$ cat config.mk
export PLATFORM = ihp-sg13g2
export DESIGN_NAME = proc_ctrl_fsm_flat
export DESIGN_NICKNAME = d
export VERILOG_FILES = /design/src/rtl/proc_ctrl_pkg.sv /design/src/rtl/proc_ctrl_if.sv /design/src/rtl/proc_ctrl_wdog.sv /design/src/rtl/proc_ctrl_fsm.sv /design/src/flat_wrapper.sv
export SDC_FILE = /design/constraint.sdc
export NUM_CORES = 1
export LEC_CHECK = 0
export BUFFER_PORTS_ARGS = -buffer_cell sg13g2_buf_4
export CELL_PAD_IN_SITES_DETAIL_PLACEMENT = 1
export CELL_PAD_IN_SITES_GLOBAL_PLACEMENT = 2
export CORE_UTILIZATION = 32
export CTS_CLUSTER_SIZE = 7
export DETAILED_ROUTE_END_ITERATION = 16
export GPL_TIMING_DRIVEN = 0
export PLACE_DENSITY_LB_ADDON = 0.1
export SYNTH_ARGS = -nofsm -noshare
export SYNTH_HDL_FRONTEND = slang
export SYNTH_HIERARCHICAL = 1
export SYNTH_SLANG_ARGS = --single-unit
$ cat constraint.sdc
create_clock -name clk -period 1.29 [get_ports clk]
set_input_delay 0.0645 -clock clk [delete_from_list [all_inputs] [get_ports clk]]
set_output_delay 0.0645 -clock clk [all_outputs]
set_load 0.05 [all_outputs]
$ cat src/rtl/proc_ctrl_pkg.sv
// -----------------------------------------------------------------------------
// proc_ctrl_pkg
// Shared types and constants for the multi-cycle processor control sequencer:
// FSM state encoding, opcode values, ALU function codes and PC source selects.
// No ports.
// -----------------------------------------------------------------------------
package proc_ctrl_pkg;

    typedef enum logic [2:0] {
        S_IDLE,
        S_FETCH,
        S_DECODE,
        S_EXEC,
        S_MEM,
        S_WB,
        S_HALT,
        S_ERROR
    } state_t;

    localparam logic [3:0] OP_RTYPE = 4'h0;
    localparam logic [3:0] OP_ADDI  = 4'h1;
    localparam logic [3:0] OP_LW    = 4'h2;
    localparam logic [3:0] OP_SW    = 4'h3;
    localparam logic [3:0] OP_BEQ   = 4'h4;
    localparam logic [3:0] OP_JMP   = 4'h5;
    localparam logic [3:0] OP_HALT  = 4'hF;

    localparam logic [2:0] ALU_ADD = 3'b000;
    localparam logic [2:0] ALU_SUB = 3'b001;

    localparam logic [1:0] PC_INC = 2'b00;
    localparam logic [1:0] PC_BR  = 2'b01;
    localparam logic [1:0] PC_JMP = 2'b10;

endpackage

$ cat src/rtl/proc_ctrl_if.sv
// -----------------------------------------------------------------------------
// proc_ctrl_if
// Bundle between the control sequencer and the datapath / memories.
//   master : the sequencer (drives enables, selects, requests, status)
//   slave  : the datapath and memory side (drives decode fields, flags, acks)
// Signals: opcode, fn, alu_zero, instr_ack, mem_ack (datapath -> sequencer);
//          instr_req, ir_load, pc_write, pc_src, alu_op, alu_src, mem_req,
//          mem_we, reg_write, mem_to_reg, halted, bus_err, retired
//          (sequencer -> datapath).
// Build option: PROC_CTRL_TRAP_EN adds the illegal_op status signal.
// -----------------------------------------------------------------------------
interface proc_ctrl_if #(
    parameter int OPCODE_W = 4,
    parameter int FN_W     = 6,
    parameter int ALU_OP_W = 3,
    parameter int CNT_W    = 16
);
    logic [OPCODE_W-1:0] opcode;
    logic [FN_W-1:0]     fn;
    logic                alu_zero;
    logic                instr_ack;
    logic                mem_ack;

    logic                instr_req;
    logic                ir_load;
    logic                pc_write;
    logic [1:0]          pc_src;
    logic [ALU_OP_W-1:0] alu_op;
    logic                alu_src;
    logic                mem_req;
    logic                mem_we;
    logic                reg_write;
    logic                mem_to_reg;
    logic                halted;
    logic                bus_err;
    logic [CNT_W-1:0]    retired;
`ifdef PROC_CTRL_TRAP_EN
    logic                illegal_op;
`endif

    modport master (
        input  opcode, fn, alu_zero, instr_ack, mem_ack,
        output instr_req, ir_load, pc_write, pc_src, alu_op, alu_src,
               mem_req, mem_we, reg_write, mem_to_reg, halted, bus_err, retired
`ifdef PROC_CTRL_TRAP_EN
        , output illegal_op
`endif
    );

    modport slave (
        output opcode, fn, alu_zero, instr_ack, mem_ack,
        input  instr_req, ir_load, pc_write, pc_src, alu_op, alu_src,
               mem_req, mem_we, reg_write, mem_to_reg, halted, bus_err, retired
`ifdef PROC_CTRL_TRAP_EN
        , input illegal_op
`endif
    );

endinterface

$ cat src/rtl/proc_ctrl_wdog.sv
// -----------------------------------------------------------------------------
// proc_ctrl_wdog
// Wait-state watchdog for one request/ack handshake. Counts cycles in which
// the request is high without an ack; expire_o flags the cycle that would
// bring the count to TIMEOUT so the sequencer can leave on that same edge.
// Ports:
//   clk      system clock, rising edge
//   reset    asynchronous active-low reset
//   clr_i    hold the count at zero (sequencer not in the owning state)
//   req_i    request currently asserted
//   ack_i    handshake completes this cycle
//   expire_o timeout reached this cycle
// -----------------------------------------------------------------------------
module proc_ctrl_wdog #(
    parameter int TIMEOUT = 16
) (
    input  logic clk,
    input  logic reset,
    input  logic clr_i,
    input  logic req_i,
    input  logic ack_i,
    output logic expire_o
);
    localparam int CW = $clog2(TIMEOUT + 1);

    logic [CW-1:0] cnt_q, cnt_d;

    assign expire_o = req_i && !ack_i && (cnt_q == CW'(TIMEOUT - 1));

    always_comb begin
        cnt_d = cnt_q;
        if (clr_i) begin
            cnt_d = '0;
        end else if (req_i && !ack_i) begin
            cnt_d = cnt_q + CW'(1);
        end
    end

    always_ff @(posedge clk or negedge reset) begin
        if (!reset) begin
            cnt_q <= '0;
        end else begin
            cnt_q <= cnt_d;
        end
    end

endmodule

$ cat src/rtl/proc_ctrl_fsm.sv
// -----------------------------------------------------------------------------
// proc_ctrl_fsm
// Multi-cycle control sequencer for the 16-bit processor datapath. Decodes the
// latched opcode/fn fields, drives every datapath enable and select, and
// handshakes with instruction and data memory, stretching on wait states.
// Ports:
//   clk    system clock, rising edge
//   reset  asynchronous active-low reset
//   bus    proc_ctrl_if.master: decode fields, ALU flag, memory acks in;
//          enables, selects, requests, halted/bus_err status, retired count out
// Build option: PROC_CTRL_TRAP_EN -- illegal opcodes (6..E) trap to ERROR and
// set the sticky illegal_op output. Without it they execute as a NOP.
//
// state    | meaning
// ---------+-----------------------------------------------------------------
// S_IDLE   | one cycle after reset
// S_FETCH  | instr_req until instr_ack; load IR and PC+1 on ack
// S_DECODE | register read and sign-extend settle, no enables
// S_EXEC   | ALU op by opcode; branch/jump update PC
// S_MEM    | mem_req until mem_ack; address held on the ALU
// S_WB     | register file write (ALU result or load data)
// S_HALT   | terminal, halted=1
// S_ERROR  | terminal, bus_err=1 (or illegal_op=1 with trapping)
// -----------------------------------------------------------------------------
module proc_ctrl_fsm
    import proc_ctrl_pkg::*;
#(
    parameter int OPCODE_W    = 4,
    parameter int FN_W        = 6,
    parameter int ALU_OP_W    = 3,
    parameter int MEM_TIMEOUT = 16,
    parameter int CNT_W       = 16
) (
    input  logic        clk,
    input  logic        reset,
    proc_ctrl_if.master bus
);

    state_t             state_q, state_d;
    logic [CNT_W-1:0]   retired_q, retired_d;
    logic               halted_q, halted_d;
    logic               bus_err_q, bus_err_d;
`ifdef PROC_CTRL_TRAP_EN
    logic               illegal_q, illegal_d;
`endif

    logic               instr_req;
    logic               ir_load;
    logic               pc_write;
    logic [1:0]         pc_src;
    logic [ALU_OP_W-1:0] alu_op;
    logic               alu_src;
    logic               mem_req;
    logic               mem_we;
    logic               reg_write;
    logic               mem_to_reg;
    logic               retire;
    logic               fetch_expire;
    logic               mem_expire;
    logic               unused_fn;

    assign unused_fn = ^bus.fn[FN_W-1:ALU_OP_W];

    // Each watchdog is held cleared outside its state, so it starts from zero
    // on every entry to FETCH or MEM.
    proc_ctrl_wdog #(.TIMEOUT(MEM_TIMEOUT)) u_wdog_fetch (
        .clk      (clk),
        .reset    (reset),
        .clr_i    (state_q != S_FETCH),
        .req_i    (instr_req),
        .ack_i    (bus.instr_ack),
        .expire_o (fetch_expire)
    );

    proc_ctrl_wdog #(.TIMEOUT(MEM_TIMEOUT)) u_wdog_mem (
        .clk      (clk),
        .reset    (reset),
        .clr_i    (state_q != S_MEM),
        .req_i    (mem_req),
        .ack_i    (bus.mem_ack),
        .expire_o (mem_expire)
    );

    always_comb begin
        state_d    = state_q;
        halted_d   = halted_q;
        bus_err_d  = bus_err_q;
`ifdef PROC_CTRL_TRAP_EN
        illegal_d  = illegal_q;
`endif
        instr_req  = 1'b0;
        ir_load    = 1'b0;
        pc_write   = 1'b0;
        pc_src     = PC_INC;
        alu_op     = ALU_ADD;
        alu_src    = 1'b0;
        mem_req    = 1'b0;
        mem_we     = 1'b0;
        reg_write  = 1'b0;
        mem_to_reg = 1'b0;
        retire     = 1'b0;

        case (state_q)
            S_IDLE: begin
                state_d = S_FETCH;
            end

            S_FETCH: begin
                instr_req = 1'b1;
                if (bus.instr_ack) begin
                    ir_load  = 1'b1;
                    pc_write = 1'b1;
                    pc_src   = PC_INC;
                    state_d  = S_DECODE;
                end else if (fetch_expire) begin
                    bus_err_d = 1'b1;
                    state_d   = S_ERROR;
                end
            end

            S_DECODE: begin
                state_d = S_EXEC;
            end

            S_EXEC: begin
                case (bus.opcode)
                    OP_RTYPE: begin
                        alu_op  = bus.fn[ALU_OP_W-1:0];
                        state_d = S_WB;
                    end
                    OP_ADDI: begin
                        alu_src = 1'b1;
                        state_d = S_WB;
                    end
                    OP_LW, OP_SW: begin
                        alu_src = 1'b1;
                        state_d = S_MEM;
                    end
                    OP_BEQ: begin
                        alu_op = ALU_SUB;
                        if (bus.alu_zero) begin
                            pc_write = 1'b1;
                            pc_src   = PC_BR;
                        end
                        retire  = 1'b1;
                        state_d = S_FETCH;
                    end
                    OP_JMP: begin
                        pc_write = 1'b1;
                        pc_src   = PC_JMP;
                        retire   = 1'b1;
                        state_d  = S_FETCH;
                    end
                    OP_HALT: begin
                        halted_d = 1'b1;
                        retire   = 1'b1;
                        state_d  = S_HALT;
                    end
                    default: begin
`ifdef PROC_CTRL_TRAP_EN
                        illegal_d = 1'b1;
                        state_d   = S_ERROR;
`else
                        retire  = 1'b1;
                        state_d = S_FETCH;
`endif
                    end
                endcase
            end

            S_MEM: begin
                mem_req = 1'b1;
                mem_we  = (bus.opcode == OP_SW);
                alu_src = 1'b1;
                if (bus.mem_ack) begin
                    if (bus.opcode == OP_SW) begin
                        retire  = 1'b1;
                        state_d = S_FETCH;
                    end else begin
                        state_d = S_WB;
                    end
                end else if (mem_expire) begin
                    bus_err_d = 1'b1;
                    state_d   = S_ERROR;
                end
            end

            S_WB: begin
                reg_write = 1'b1;
                retire    = 1'b1;
                state_d   = S_FETCH;
                // There is no ALU output register, so the ALU controls from
                // EXEC are kept up for ALU-result writes.
                if (bus.opcode == OP_LW) begin
                    mem_to_reg = 1'b1;
                end else if (bus.opcode == OP_RTYPE) begin
                    alu_op = bus.fn[ALU_OP_W-1:0];
                end else begin
                    alu_src = 1'b1;
                end
            end

            S_HALT, S_ERROR: begin
                state_d = state_q;
            end

            default: begin
                state_d = S_IDLE;
            end
        endcase

        retired_d = retired_q + CNT_W'(retire);
    end

    always_ff @(posedge clk or negedge reset) begin
        if (!reset) begin
            state_q   <= S_IDLE;
            retired_q <= '0;
            halted_q  <= 1'b0;
            bus_err_q <= 1'b0;
`ifdef PROC_CTRL_TRAP_EN
            illegal_q <= 1'b0;
`endif
        end else begin
            state_q   <= state_d;
            retired_q <= retired_d;
            halted_q  <= halted_d;
            bus_err_q <= bus_err_d;
`ifdef PROC_CTRL_TRAP_EN
            illegal_q <= illegal_d;
`endif
        end
    end

    assign bus.instr_req  = instr_req;
    assign bus.ir_load    = ir_load;
    assign bus.pc_write   = pc_write;
    assign bus.pc_src     = pc_src;
    assign bus.alu_op     = alu_op;
    assign bus.alu_src    = alu_src;
    assign bus.mem_req    = mem_req;
    assign bus.mem_we     = mem_we;
    assign bus.reg_write  = reg_write;
    assign bus.mem_to_reg = mem_to_reg;
    assign bus.halted     = halted_q;
    assign bus.bus_err    = bus_err_q;
    assign bus.retired    = retired_q;
`ifdef PROC_CTRL_TRAP_EN
    assign bus.illegal_op = illegal_q;
`endif

endmodule

$ cat src/flat_wrapper.sv
// flat-port wrapper written by rule: the top's interface ports become plain ports
module proc_ctrl_fsm_flat import proc_ctrl_pkg::*;
#(
    parameter int OPCODE_W    = 4,
    parameter int FN_W        = 6,
    parameter int ALU_OP_W    = 3,
    parameter int MEM_TIMEOUT = 16,
    parameter int CNT_W       = 16
)
  (clk, reset, bus_opcode, bus_fn, bus_alu_zero, bus_instr_ack, bus_mem_ack, bus_instr_req, bus_ir_load, bus_pc_write, bus_pc_src, bus_alu_op, bus_alu_src, bus_mem_req, bus_mem_we, bus_reg_write, bus_mem_to_reg, bus_halted, bus_bus_err, bus_retired);
  proc_ctrl_if #(.OPCODE_W(OPCODE_W), .FN_W(FN_W), .ALU_OP_W(ALU_OP_W), .CNT_W(CNT_W)) bus_i ();
  input  logic clk;
  input  logic reset;
  input wire logic [$bits(bus_i.opcode)-1:0] bus_opcode;
  input wire logic [$bits(bus_i.fn)-1:0] bus_fn;
  input wire logic [$bits(bus_i.alu_zero)-1:0] bus_alu_zero;
  input wire logic [$bits(bus_i.instr_ack)-1:0] bus_instr_ack;
  input wire logic [$bits(bus_i.mem_ack)-1:0] bus_mem_ack;
  output wire logic [$bits(bus_i.instr_req)-1:0] bus_instr_req;
  output wire logic [$bits(bus_i.ir_load)-1:0] bus_ir_load;
  output wire logic [$bits(bus_i.pc_write)-1:0] bus_pc_write;
  output wire logic [$bits(bus_i.pc_src)-1:0] bus_pc_src;
  output wire logic [$bits(bus_i.alu_op)-1:0] bus_alu_op;
  output wire logic [$bits(bus_i.alu_src)-1:0] bus_alu_src;
  output wire logic [$bits(bus_i.mem_req)-1:0] bus_mem_req;
  output wire logic [$bits(bus_i.mem_we)-1:0] bus_mem_we;
  output wire logic [$bits(bus_i.reg_write)-1:0] bus_reg_write;
  output wire logic [$bits(bus_i.mem_to_reg)-1:0] bus_mem_to_reg;
  output wire logic [$bits(bus_i.halted)-1:0] bus_halted;
  output wire logic [$bits(bus_i.bus_err)-1:0] bus_bus_err;
  output wire logic [$bits(bus_i.retired)-1:0] bus_retired;
  assign bus_i.opcode = bus_opcode;
  assign bus_i.fn = bus_fn;
  assign bus_i.alu_zero = bus_alu_zero;
  assign bus_i.instr_ack = bus_instr_ack;
  assign bus_i.mem_ack = bus_mem_ack;
  assign bus_instr_req = bus_i.instr_req;
  assign bus_ir_load = bus_i.ir_load;
  assign bus_pc_write = bus_i.pc_write;
  assign bus_pc_src = bus_i.pc_src;
  assign bus_alu_op = bus_i.alu_op;
  assign bus_alu_src = bus_i.alu_src;
  assign bus_mem_req = bus_i.mem_req;
  assign bus_mem_we = bus_i.mem_we;
  assign bus_reg_write = bus_i.reg_write;
  assign bus_mem_to_reg = bus_i.mem_to_reg;
  assign bus_halted = bus_i.halted;
  assign bus_bus_err = bus_i.bus_err;
  assign bus_retired = bus_i.retired;
  proc_ctrl_fsm #(.OPCODE_W(OPCODE_W), .FN_W(FN_W), .ALU_OP_W(ALU_OP_W), .MEM_TIMEOUT(MEM_TIMEOUT), .CNT_W(CNT_W)) u_core (.clk(clk), .reset(reset), .bus(bus_i));
endmodule
# Yosys cells after proc, flatten, opt, wreduce, memory -nomap -nowiden
# Cells that the tools add are included.
# W data, S select, Z words.
# totals
out_inout_bits	31
input_bits	15
register_bits	31
# classes
add_sub_neg	3
bitwise	1
muxes	42
eq_ne	23
n_reduce_logical	20
# ops
cell	count
$mux W3	7
$mux W1	20
$mux W5	4
$add A16 B1 Y16	1
$pmux W3 S5	1
$eq A3 B3 Y1 const B	4
$pmux W3 S2	2
$add A5 B1 Y5 const B	2
$eq A5 B4 Y1 const B	2
$pmux W3 S3	1
$eq A4 B2 Y1 const B	2
$eq A4 B3 Y1 const B	2
$reduce_or A2 Y1	4
$eq A3 B2 Y1 const B	2
$ne A3 B2 Y1 const B	2
$pmux W1 S2	3
$pmux W1 S3	2
$reduce_bool A2 Y1	3
$reduce_and A5 Y1	1
$eq A4 B1 Y1 const B	1
$eq A4 B4 Y1 const B	1
$logic_and A1 B1 Y1	4
$logic_not A4 Y1	1
$ne A2 B1 Y1 const B	2
13 further kinds	15

# Depth between registers and ports, before layout
# Gate-level depths: netlist (run 1).
# logic_depth
ltp_word	7
depth_mapped	11

# Modules after synthesis
# Netlist (run 1), hierarchy kept.
# by_module_without_submodules
mod	area_per_inst_um2	cells_each	instances	seq_area_each_um2
proc_ctrl_fsm	2240.6	141	1	1028.8
proc_ctrl_wdog	480.8	26	2	244.9

# Worst setup path after synthesis (run 1)
# No wires, ideal clock.
# synth_path
kind	flip-flop to flip-flop
startpoint	register u_core.state_q[1]
endpoint	register u_core.state_q[2]
required_ps	1159
stages_incl_launch_ff	12
t_arrival_ps	1648
setup_ps	131
slack_ps	-489
path_buffers	1
path_cell_list	dfrbpq_1 -> buf_8 -> nand2b_2 -> nor2_1 -> nand2b_2 -> nor3_2 -> nor2b_1 -> nor3_1 -> o21ai_1 -> nand2b_1 -> nor2_1 -> a21oi_1
# synth_between
elab_chain_cells	6
elab_cells_between_ends	21
classes_between	eq/ne (9); mux (3); bitwise (1); reduce/logical (8)
# synth_rtl
item	line_no	text
from (decl)	proc_ctrl_fsm.sv:39	state_t state_q, state_d;
from (signal assigned)	proc_ctrl_fsm.sv:225	state_q <= state_d;
$eq A3 B3 Y1	proc_ctrl_fsm.sv:103	case (state_q)
$mux W1	proc_ctrl_fsm.sv:103	
via bus_mem_req	flat_wrapper.sv:25	output wire logic [$bits(bus_i.mem_req)-1:0] bus_mem_req;
$logic_and A1 B1 Y1 (2 in series)	proc_ctrl_wdog.sv:28	assign expire_o = req_i && !ack_i && (cnt_q == CW'(TIMEOUT - 1));
via u_core.mem_expire	proc_ctrl_fsm.sv:59	logic mem_expire;
$ne A3 B2 Y1 (no source line)	n/a	
$reduce_and A3 Y1 (no source line)	n/a	
# The timed path passes the listed nets, and every way through them passes these cells.
# A chain may end at the register's enable or synchronous reset.

# Worst setup path in the final report (run 1)
# layout_path
startpoint	register u_core.state_q[2]
endpoint	register u_core.state_q[2]
# layout_between
elab_chain_cells	6
elab_cells_between_ends	21
classes_between	eq/ne (9); mux (3); bitwise (1); reduce/logical (8)
# layout_rtl
item	line_no
$eq A3 B3 Y1	proc_ctrl_fsm.sv:103
$mux W1	proc_ctrl_fsm.sv:103
$logic_and A1 B1 Y1 (2 in series)	proc_ctrl_wdog.sv:28
via u_core.mem_expire	proc_ctrl_fsm.sv:59
$ne A3 B2 Y1 (no source line)	n/a
$reduce_and A3 Y1 (no source line)	n/a
# The timed path passes the listed nets, and every way through them passes these cells.

==> results of run 1 <==
-- through the flow --
step | setup slack (ns) | instances | hold slack [ns]
floorplan | -0.200 | 193 | 0.162
global placement | -0.203 | 235 | 0.269
detailed placement | -0.424 | 245 | 0.275
CTS | -0.0309 | 285 | 0.0749
global route | -0.0422 | 297 | 0.0851
finish | 0.0405 | 297 | 0.0924
-- worst paths after layout --
check	from	endpoint	slack (ns)
min	bus_instr_ack	u_core/state_q[2]	0.09
max reg2reg	u_core/state_q[2]	u_core/state_q[2]	0.04
max in group asynchronous	reset	u_core/bus.retired[3]	0.74
min in group asynchronous	reset	u_core/u_wdog_mem/cnt_q[4]	0.18
max	u_core/state_q[2]	u_core/state_q[2]	0.04
min reg2reg	u_core/bus.halted	u_core/bus.halted	0.29
-- placed cells by master (no fill, tap or decap), types with 3 or more instances in the layout --
| cell | instances |
|---|---|
| dfrbpq_1 | 28 |
| xnor2_1 | 10 |
| nor2_2 | 7 |
| dfrbpq_2 | 3 |
| nor3_2 | 15 |
| o21ai_1 | 11 |
| nand3_1 | 5 |
| buf_4 | 48 |
| nand3b_1 | 6 |
| xor2_1 | 10 |
| nand2_1 | 10 |
| a22oi_1 | 4 |
| buf_2 | 9 |
| nor2b_1 | 5 |
| nand4_1 | 4 |
| a21oi_1 | 5 |
| and2_1 | 4 |
| nor2_1 | 17 |
| nor4_2 | 3 |
| buf_8 | 7 |
| mux2_1 | 4 |
| buf_1 | 42 |
| inv_1 | 18 |
| nand2b_1 | 3 |
| nand2b_2 | 5 |
-- registers in the layout (all words and copies together) (netlist names) --
register / flops
u_core/bus.bus_err: 1
u_core/u_wdog_mem/cnt_q: 5
u_core/state_q: 3
u_core/bus.halted: 1
u_core/u_wdog_fetch/cnt_q: 5
u_core/bus.retired: 16
-- worst max-delay path, stage by stage, from the launching register on --
cell	delay, ns
dfrbpq_2	0.20
buf_8	0.08
nand2b_2	0.07
nor2_2	0.12
nand2b_2	0.08
nor3_2	0.09
nor2b_2	0.15
nor3_2	0.04
o21ai_1	0.11
nand2b_2	0.07
nor2_2	0.05
a21oi_1	0.06
-- cell families after synthesis --
group                     count (synthesis)  share of synthesized area
AOI/OAI and AO/OA                        22                     0.0668
xor gates and xnor gates                 20                     0.0907
DFF                                      31                      0.474
and+or+nand+nor                          95                      0.299
buffers and inverters                    21                     0.0465
muxes                                     4                     0.0227
-- timing repair --
action	4_1_cts	5_1_grt
endpoints found under the setup margin	35	24
setup buffers	25	16
gates resized for setup	19	17
pin swaps	12	19
endpoints found under the hold margin	0	0
-- cell usage after synthesis --
cell type,count,area share
nand2_2,2,0.0068
and2_1,4,0.011
nand2b_1,5,0.014
dfrbpq_1,31,0.47
nor3_2,11,0.056
nor2_1,21,0.048
nand2_1,10,0.023
mux2_1,4,0.023
a21o_1,2,0.0079
nor2b_1,7,0.020
inv_1,17,0.029
a22oi_1,4,0.014
nand3b_1,6,0.024
or2_1,2,0.0057
buf_8,1,0.0074
nand3_1,5,0.014
nand4_1,4,0.014
a21oi_1,5,0.014
nand2b_2,3,0.014
nor2_2,3,0.010
nor4_1,3,0.010
nor3_1,6,0.017
and4_1,1,0.0045
buf_2,2,0.0057
or3_1,2,0.0079
xnor2_1,10,0.045
xor2_1,10,0.045
buf_4,1,0.0045
o21ai_1,11,0.031
-- where the power goes --
group          internal [W]  switching [W]
combinational      0.000679       0.000847
sequential          0.00151       0.000116
clock              0.000309       0.000245
-- layer usage --
layer	track usage	part of all wire	wire length, um	vias to the layer above
Metal1	-	-	-	875
Metal2	0.157	0.61	4570	733
Metal3	0.0821	0.38	2870	12
Metal4	0	0.0077	58	0
Metal5	0	0	0	-
-- layout make-up --
type,instances,area share
clock inverters,1,0.00120
flip-flops and latches,31,0.335
inverters,17,0.0204
repair buffers,90,0.241
clock buffers,15,0.0383
plain buffers,2,0.00519
multi-input cells,141,0.358
==> flow_summary_export.csv, run 1 <==
group,metric,value,unit
sta,drv_fanout,0,
clock_tree,cts_tree,"built",
placed_design,place_area,0.00394,mm^2
drt,vias_per_cell,5.45,
worst_setup_path,required,1.39,ns
sta,drv_slew,0,
sta,period_needed,1.25,ns
clock_tree,clk_path_buf_depth,2,
clock_tree,cts-root-buf,"buf_4",
sta,fin_tns_setup,0,ns
sta,worst_pin_slew,0.241,ns
sta,setup_viol,0,
synthesis,yosysUniqueCellTypes,29,
global_route,grtUsageTotal,0.0577,
final_layout,final_cell_area,0.00455,mm^2
global_route,grt_pass1_wl,11.5,mm
floorplanning,io_pins,46,
synthesis,synth-warning-count,6,
final_layout,nFillCells,693,
pwr,power.leakage,327,nW
drt,drt_iter0_markers,81,
global_route,grt_overflow,0,
worst_setup_path,r2r_cells,11,
worst_setup_path,startpoint_type,"flip-flop",
drt,detail_route.wl_per_cell,25.3,um
pwr,p_total,0.00370,W
clock_tree,cts_made_buffers,9,
drt,drt_first_pass_iters,3,
hold_path,hold-path-cell-count,3,
placed_design,place_hpwl,5.38,mm
placed_design,gp_congestion,0.477,
synthesis,syn_avg_cell_area,16.6,um^2
floorplanning,placementRows,26,
sta,min_period_over_period,0.969,
final_layout,areaGrowthSynthToFinish,41.9,%
final_layout,finish.utilization,0.465,
global_route,grt_max_degree,9,
synthesis,ys_seq_area_frac,0.474,
run_status,run_status,"finished, final reports clean",
synthesis,syn-cell-area,0.00320,mm^2
sta,hold_viol_final,0,
floorplanning,die_area,0.0182,mm^2
floorplanning,fp.dieW,135,um
floorplanning,initial_utilization,0.328,
flow_run,drv_cap,0,
final_layout,seqCellArea,0.00152,mm^2
drt,drc_errors,0,
final_layout,multi_input_area,0.00163,mm^2
placed_design,portBuffers,42,
clock_tree,hold_buffers,0,
drt,wirelength,7.50,mm
global_route,grt_pass1_vias,1751,
sta,slew_headroom,0.904,
sta,fmax,0.800,GHz
floorplanning,tap_cells,0,
clock_tree,clk_pin_slew,0.04,ns
floorplanning,core,0.00977,mm^2
drt,antenna_left,0,
final_layout,drive_gt1_frac,0.343,
clock_tree,htree_levels,3,
clock_tree,cts.sinks,31,
pwr,irDropWorstVdd,7080,uV
hold_path,min_path_type,"in -> reg",
floorplanning,fp.dieH,135,um
worst_setup_path,crit_fanout,8,
final_layout,diodes,0,
clock_tree,clock_latency,0.22,ns
synthesis,syn_nets,208,
synthesis,netlist_instances,193,
synthesis,ys_ff_latch,31,
global_route,antenna_found_initial,0,
sta,rsz0062_at_grt,"yes",
worst_setup_path,crit_path_end_kind,"flip-flop",
pwr,powerDensity,815,mW/mm^2
final_layout,nNetsFinal,307,
drt,num_vias,1620,
worst_setup_path,critPathKind,"reg -> reg",
worst_setup_path,crit_arrival,1.35,ns
sta,fin_skew,0.00533,ns
(Power assumes the default switching activity.)
==> run 2, diff against run 1 <==
- RECOVER_POWER: unset -> 50
==> run 2 against run 1 <==
Effect of this change:
- clock power is essentially flat
- clock skew is essentially flat
- clock-buffer cell count unchanged
- sequential power about the same
- worst setup slack lost 0.0063 ns
- routed wire length fell by 0.25%
- hold slack about the same
- total power shrank 0.55%
- sequential share of layout area up 0.49 points
- non-clock buffer count is the same
- combinational power about the same
- fmax decreased by 0.50%
- critical path type unchanged
- largest cell class unchanged
==> flow_summary_export.csv, run 2 (synthesized netlist as in run 1, its figures left out) <==
group,metric,value,unit
run_status,run_status,"finished, final reports clean",
hold_path,worstHoldEndpoint,"u_core/state_q[2]",
worst_setup_path,r2r-start,"u_core/state_q[2]",
pwr,powerDensity,822,mW/mm^2
pwr,switching_share,0.328,
floorplanning,core,0.00977,mm^2
sta,fin_ws,0.0341,ns
pwr,pwr-share-clk,0.151,
sta,setup_viol,0,
drt,antenna_left,0,
final_layout,areaGrowthSynthToFinish,39.9,%
final_layout,diodes,0,
global_route,gr-usage-metal3,0.0821,
drt,num_vias,1614,
clock_tree,cts_made_buffers,9,
global_route,gr-max-usage-layer,"Metal2",
flow_run,drv_cap,0,
hold_path,hp-start,"bus_instr_ack",
clock_tree,clock_latency,0.22,ns
pwr,irDropWorstVdd,7070,uV
sta,drv_slew,0,
worst_setup_path,crit_arrival,1.35,ns
clock_tree,clk_path_buf_depth,2,
worst_setup_path,r2r_cells,11,
drt,drt_iter0_markers,91,
clock_tree,cts_tree,"built",
drt,drt_first_pass_iters,4,
placed_design,portBuffers,42,
clock_tree,htree_levels,3,
drt,vias_per_cell,5.43,
final_layout,final_cell_mix,"51 x buf_1, 39 x buf_4, 28 x dfrbpq_1",
final_layout,largest_register_ff_count,16,
sta,fmax,0.796,GHz
worst_setup_path,crit_fanout,8,
drt,detail_route.wl_per_cell,25.2,um
clock_tree,hold_buffers,0,
pwr,power.leakage,329,nW
sta,hold_ws,0.0927,ns
global_route,grt_overflow,0,
floorplanning,initial_utilization,0.328,
sta,hold_viol_final,0,
final_layout,final_common_cell,"buf_1",
drt,route.metal4.wl,58,um
floorplanning,fp.dieH,135,um
placed_design,dp.cells,245,
floorplanning,io_pins,46,
global_route,grt_pass1_vias,1751,
pwr,cellInternalPower,0.00248,W
pwr,p_switching,0.00121,W
sta,slew_headroom,0.904,
clock_tree,cts-root-buf,"buf_4",
worst_setup_path,reg2reg_slack,0.03,ns
pwr,combPwrFrac,0.409,
worst_setup_path,required,1.39,ns
clock_tree,cts.sinks,31,
placed_design,pre_cts_slack,-0.424,ns
placed_design,place_area,0.00394,mm^2
floorplanning,tap_cells,0,
global_route,grtUsagemetal2,0.157,
placed_design,gp_congestion,0.477,
global_route,grt_pass1_wl,11.5,mm
drt,metal2_length,4.56,mm
worst_setup_path,crit_path_end_kind,"flip-flop",
hold_path,hold-path-cell-count,3,
placed_design,place_hpwl,5.38,mm
global_route,antenna_found_initial,0,
sta,rsz0062_at_grt,"yes",
sta,fin_skew,0.00558,ns
worst_setup_path,r2r_end,"u_core/state_q[2]",
drt,drc_errors,0,
global_route,metal4_usage,0,
floorplanning,placementRows,26,
drt,metal3_wirelength,2.86,mm
global_route,grtUsageTotal,0.0577,
pwr,p_seq_frac,0.440,
final_layout,nFillCells,697,
clock_tree,clk_pin_slew,0.04,ns
final_layout,multi_input_area,0.00163,mm^2
hold_path,min_path_type,"in -> reg",
sta,drv_fanout,0,
final_layout,nNetsFinal,307,
drt,wirelength,7.48,mm
final_layout,seqCellArea,0.00152,mm^2
floorplanning,die_area,0.0182,mm^2
final_layout,final_cell_area,0.00448,mm^2
final_layout,final_cells,297,
worst_setup_path,startpoint_type,"flip-flop",
floorplanning,fp.dieW,135,um
sta,period_needed,1.26,ns
final_layout,drive_gt1_frac,0.313,
sta,worst_pin_slew,0.242,ns
global_route,grt_max_degree,9,
sta,min_period_over_period,0.974,
sta,fin_tns_setup,0,ns
worst_setup_path,critPathKind,"reg -> reg",
-- run 2: cell types whose count changed in the layout (fill, tap and decap cells not counted) --
| cell | previous run | this run |
|---|---|---|
| buf_1 | 42 | 51 |
| buf_4 | 48 | 39 |
-- run 2: power by group through the flow --
| stage | clock network (W) | logic [W] | registers, W |
|---|---|---|---|
| floorplan | 0 | 0.000657 | 0.00178 |
| global placement | 0 | 0.00118 | 0.00162 |
| detailed placement | 0 | 0.00125 | 0.00162 |
| CTS | 0.000570 | 0.00145 | 0.00161 |
| global route | 0.000616 | 0.00163 | 0.00164 |
| finish | 0.000555 | 0.00151 | 0.00162 |
-- run 2: repair_timing --
action / CTS / global route
pin swaps: 12 / 19
resized for setup: 19 / 17
setup endpoints to repair: 35 / 24
setup buffers: 25 / 16
-- run 2: final cells by class --
| type | instances | share of cell area |
|---|---|---|
| buffer | 2 | 0.00527 |
| clock buffer | 15 | 0.0389 |
| clock inverter | 1 | 0.00122 |
| inverter | 17 | 0.0207 |
| multi-input combinational | 141 | 0.364 |
| sequential | 31 | 0.340 |
| timing repair buffer | 90 | 0.230 |
-- run 2: worst max-delay path by stage --
| stage | from | to | slack, ns | cells after the start |
|---|---|---|---|---|
| 2_1_floorplan | u_core/state_q[1] | u_core/state_q[2] | -0.20 | 11 |
| 3_3_place_gp | u_core/state_q[1] | u_core/state_q[2] | -0.20 | 11 |
| 3_5_place_dp | u_core/state_q[1] | u_core/bus.retired[11] | -0.42 | 9 |
| 4_1_cts | u_core/state_q[1] | u_core/state_q[2] | -0.03 | 11 |
| 5_1_grt | u_core/state_q[2] | u_core/bus.retired[9] | -0.04 | 8 |
| 6_report | u_core/state_q[2] | u_core/state_q[2] | 0.03 | 11 |
-- run 2: through the flow --
| stage | util | power [W] |
|---|---|---|
| after floorplan | - | 0.00243 |
| after global routing | 0.459 | 0.00389 |
| after detailed placement | 0.404 | 0.00287 |
| after CTS | 0.449 | 0.00364 |
| after global placement | 0.396 | 0.00280 |
| final | 0.459 | 0.00368 |
-- run 2: critical path, cell delays in order, from the launching register on --
cell and delay (ns):
dfrbpq_2 0.20, buf_8 0.08, nand2b_2 0.08, nor2_2 0.12
nand2b_2 0.08, nor3_2 0.09, nor2b_2 0.15, nor3_2 0.04
o21ai_1 0.11, nand2b_2 0.07, nor2_2 0.05, a21oi_1 0.06
-- run 2: metal layers --
layer / vias up / share of wire
Metal5: - / 0
Metal4: 0 / 0.0078
Metal3: 12 / 0.38
Metal2: 727 / 0.61
Metal1: 875 / -
==> run 3, diff against run 2 <==
- ABC_AREA: unset -> 1
- CORE_UTILIZATION: 32 -> 30
==> run 3 against run 2 <==
Effect of this change:
- critical path type unchanged
- largest cell class is now flip-flops and latches
- synthesized cell count up 3.1%
- hold slack improved by 0.0017 ns
- clock-buffer cell count unchanged
- critical endpoint is now u_core/bus.retired[15]
- cell count rose by 3.7%
- the run now ends with negative setup slack unresolved
- critical path depth rose by 4
==> flow_summary_export.csv, run 3 <==
group,metric,value,unit
sta,fmax,0.570,GHz
drt,metal3_wirelength,2.86,mm
worst_setup_path,crit_fanout,3,
worst_setup_path,critPathKind,"reg -> reg",
worst_setup_path,critical_path.slowest_cell,"dfrbpq_2",
floorplanning,fp.dieH,135,um
synthesis,synth.most_common_cell,"inv_1",
clock_tree,cts_made_buffers,9,
run_status,violations,"negative setup slack",
final_layout,final_cell_area,0.00427,mm^2
floorplanning,die_area,0.0181,mm^2
synthesis,synth-warning-count,6,
synthesis,syn-cell-area,0.00297,mm^2
clock_tree,hold_buffers,0,
global_route,grt_overflow,0,
sta,min_period_over_period,1.36,
synthesis,synth_top_area_share,0.511,
synthesis,synth.area.top_cells,"dfrbpq_1 51%, inv_1 7.1%, nand2_1 5.1%",
sta,setup_viol,20,
sta,drv_fanout,0,
worst_setup_path,startpoint_type,"flip-flop",
sta,drv_slew,0,
worst_setup_path,worst-path-buf-inv,3,
synthesis,netlist_instances,199,
clock_tree,clock_latency,0.22,ns
drt,route.metal4.wl,17,um
global_route,grt_pass1_vias,1681,
floorplanning,tap_cells,0,
pwr,irDropWorstVdd,9060,uV
synthesis,yosysUniqueCellTypes,25,
synthesis,ys_top_cells_by_count,"39 x inv_1, 31 x dfrbpq_1, 21 x nand2_1, 20 x nor2_1, 12 x a21oi_1",
drt,drc_errors,0,
final_layout,final_cells,308,
final_layout,areaGrowthSynthToFinish,43.8,%
worst_setup_path,required,1.40,ns
sta,rsz0062_at_grt,"yes",
global_route,antenna_found_initial,0,
final_layout,diodes,0,
clock_tree,clk_pin_slew,0.04,ns
final_layout,largest_register_ff_count,16,
placed_design,place_area,0.00366,mm^2
global_route,grtUsageTotal,0.0554,
drt,metal2_length,3.77,mm
worst_setup_path,path_cells,"inv_4 > nand3_1 > nor2_2 > buf_1 > nor2b_2 > nand2_2 > nand4_1 > nor3_2 > nand4_1 > buf_2 > nor3_2 > nand3_1 > nor3_2 > nand3_1 > nand2_1",
sta,fin_skew,0.00582,ns
sta,hold_ws,0.0944,ns
floorplanning,placementRows,25,
drt,drt_first_pass_iters,4,
synthesis,ys_seq_area_frac,0.511,
synthesis,ys_ff_latch,31,
worst_setup_path,cp_top_family,"simple AND/OR/NAND/NOR gates",
sta,worst_pin_slew,0.237,ns
pwr,powerDensity,851,mW/mm^2
global_route,grt_max_degree,9,
final_layout,nNetsFinal,318,
drt,vias_per_cell,5.13,
clock_tree,htree_levels,3,
worst_setup_path,crit_arrival,1.86,ns
floorplanning,fp.dieW,135,um
floorplanning,io_pins,46,
placed_design,pre_cts_slack,-0.966,ns
sta,slew_headroom,0.906,
final_layout,final_common_cell,"buf_1",
drt,drt_iter0_markers,71,
synthesis,syn_nets,214,
worst_setup_path,max_stage_delay,0.19,ns
drt,wirelength,6.65,mm
hold_path,min_path_type,"in -> reg",
sta,hold_viol_final,0,
synthesis,synth_ff_type,"dfrbpq_1",
placed_design,gp_congestion,0.484,
placed_design,dp.cells,246,
final_layout,drive_gt1_frac,0.325,
clock_tree,cts_tree,"built",
drt,antenna_left,0,
drt,detail_route.wl_per_cell,21.6,um
floorplanning,core,0.00934,mm^2
worst_setup_path,crit_path_end_kind,"flip-flop",
synthesis,yosysTopAreaCell,"dfrbpq_1",
global_route,grt_pass1_wl,10.8,mm
floorplanning,initial_utilization,0.318,
final_layout,nFillCells,694,
pwr,power.leakage,309,nW
sta,fin_ws,-0.465,ns
run_status,run_status,"complete, but fails checks",
synthesis,syn_avg_cell_area,14.9,um^2
drt,num_vias,1580,
clock_tree,cts.sinks,31,
final_layout,final_cell_mix,"48 x buf_1, 44 x buf_4, 32 x inv_1",
clock_tree,clk_path_buf_depth,2,
flow_run,drv_cap,0,
placed_design,place_hpwl,4.68,mm
sta,period_needed,1.76,ns
clock_tree,cts-root-buf,"buf_4",
placed_design,portBuffers,42,
[run 3: kinds of logic (layout without fill, tap and decap cells)]
logic type             count (synthesis)  in the layout  synth area share
AO/OA/AOI/OAI                         23             23            0.0739
XOR/XNOR                               9              9            0.0440
buffers and inverters                 42            151            0.0824
flip-flops                            31             31             0.511
AND/OR/NAND/NOR                       94             94             0.289
[run 3: layout make-up]
class	count	area [um^2]	share of cell area
clock buffer	15	174	0.0408
clock inverter	1	5.44	0.00127
inverter	42	263	0.0616
multi-input combinational	126	1280	0.299
sequential	31	1520	0.357
timing repair buffer	93	1030	0.241
[run 3: worst min-delay path, stage by stage]
cell and delay (ns):
buf_4 0.08, nor2_1 0.06, a21oi_1 0.05
[run 3: per-stage QoR]
stage / util / TNS [ns] / total power [W]
floorplan: - / -6.03 / 0.00243
global placement: 0.388 / -6.87 / 0.00285
detailed placement: 0.392 / -7.03 / 0.00285
CTS: 0.451 / -4.60 / 0.00360
global route: 0.457 / -7.47 / 0.00386
finish: 0.457 / -4.70 / 0.00364
[run 3: path summary, 6_finish.rpt]
kind	from	endpoint	slack, ns	cells after the start
worst max-delay path	u_core/state_q[2]	u_core/bus.retired[15]	-0.47	15
worst min-delay path	bus_instr_ack	u_core/state_q[2]	0.09	3
worst max register to register	u_core/state_q[2]	u_core/bus.retired[15]	-0.47	15
worst min register to register	u_core/bus.bus_err	u_core/bus.bus_err	0.28	1
max in group asynchronous	reset	u_core/state_q[2]	0.72	3
min in group asynchronous	reset	u_core/bus.retired[8]	0.22	2
[run 3: where the power goes]
group	internal, W	switching, W
Clock	0.000309	0.000245
Combinational	0.000568	0.000855
Sequential	0.00155	0.000106
Total	0.00243	0.00121
[run 3: timing repair]
action                                  CTS  global route
hold endpoints to repair                  0             0
endpoints found under the setup margin   19            24
setup buffers                            49            12
pin swaps                                18            16
cloned                                    0             0
resized for setup                        14            16
[run 3: routing by layer]
metal,up-vias,global-route usage,part of all wire
Metal4,0,0,0.0026
Metal1,876,-,-
Metal2,698,0.146,0.57
Metal5,-,0,0
Metal3,6,0.0828,0.43
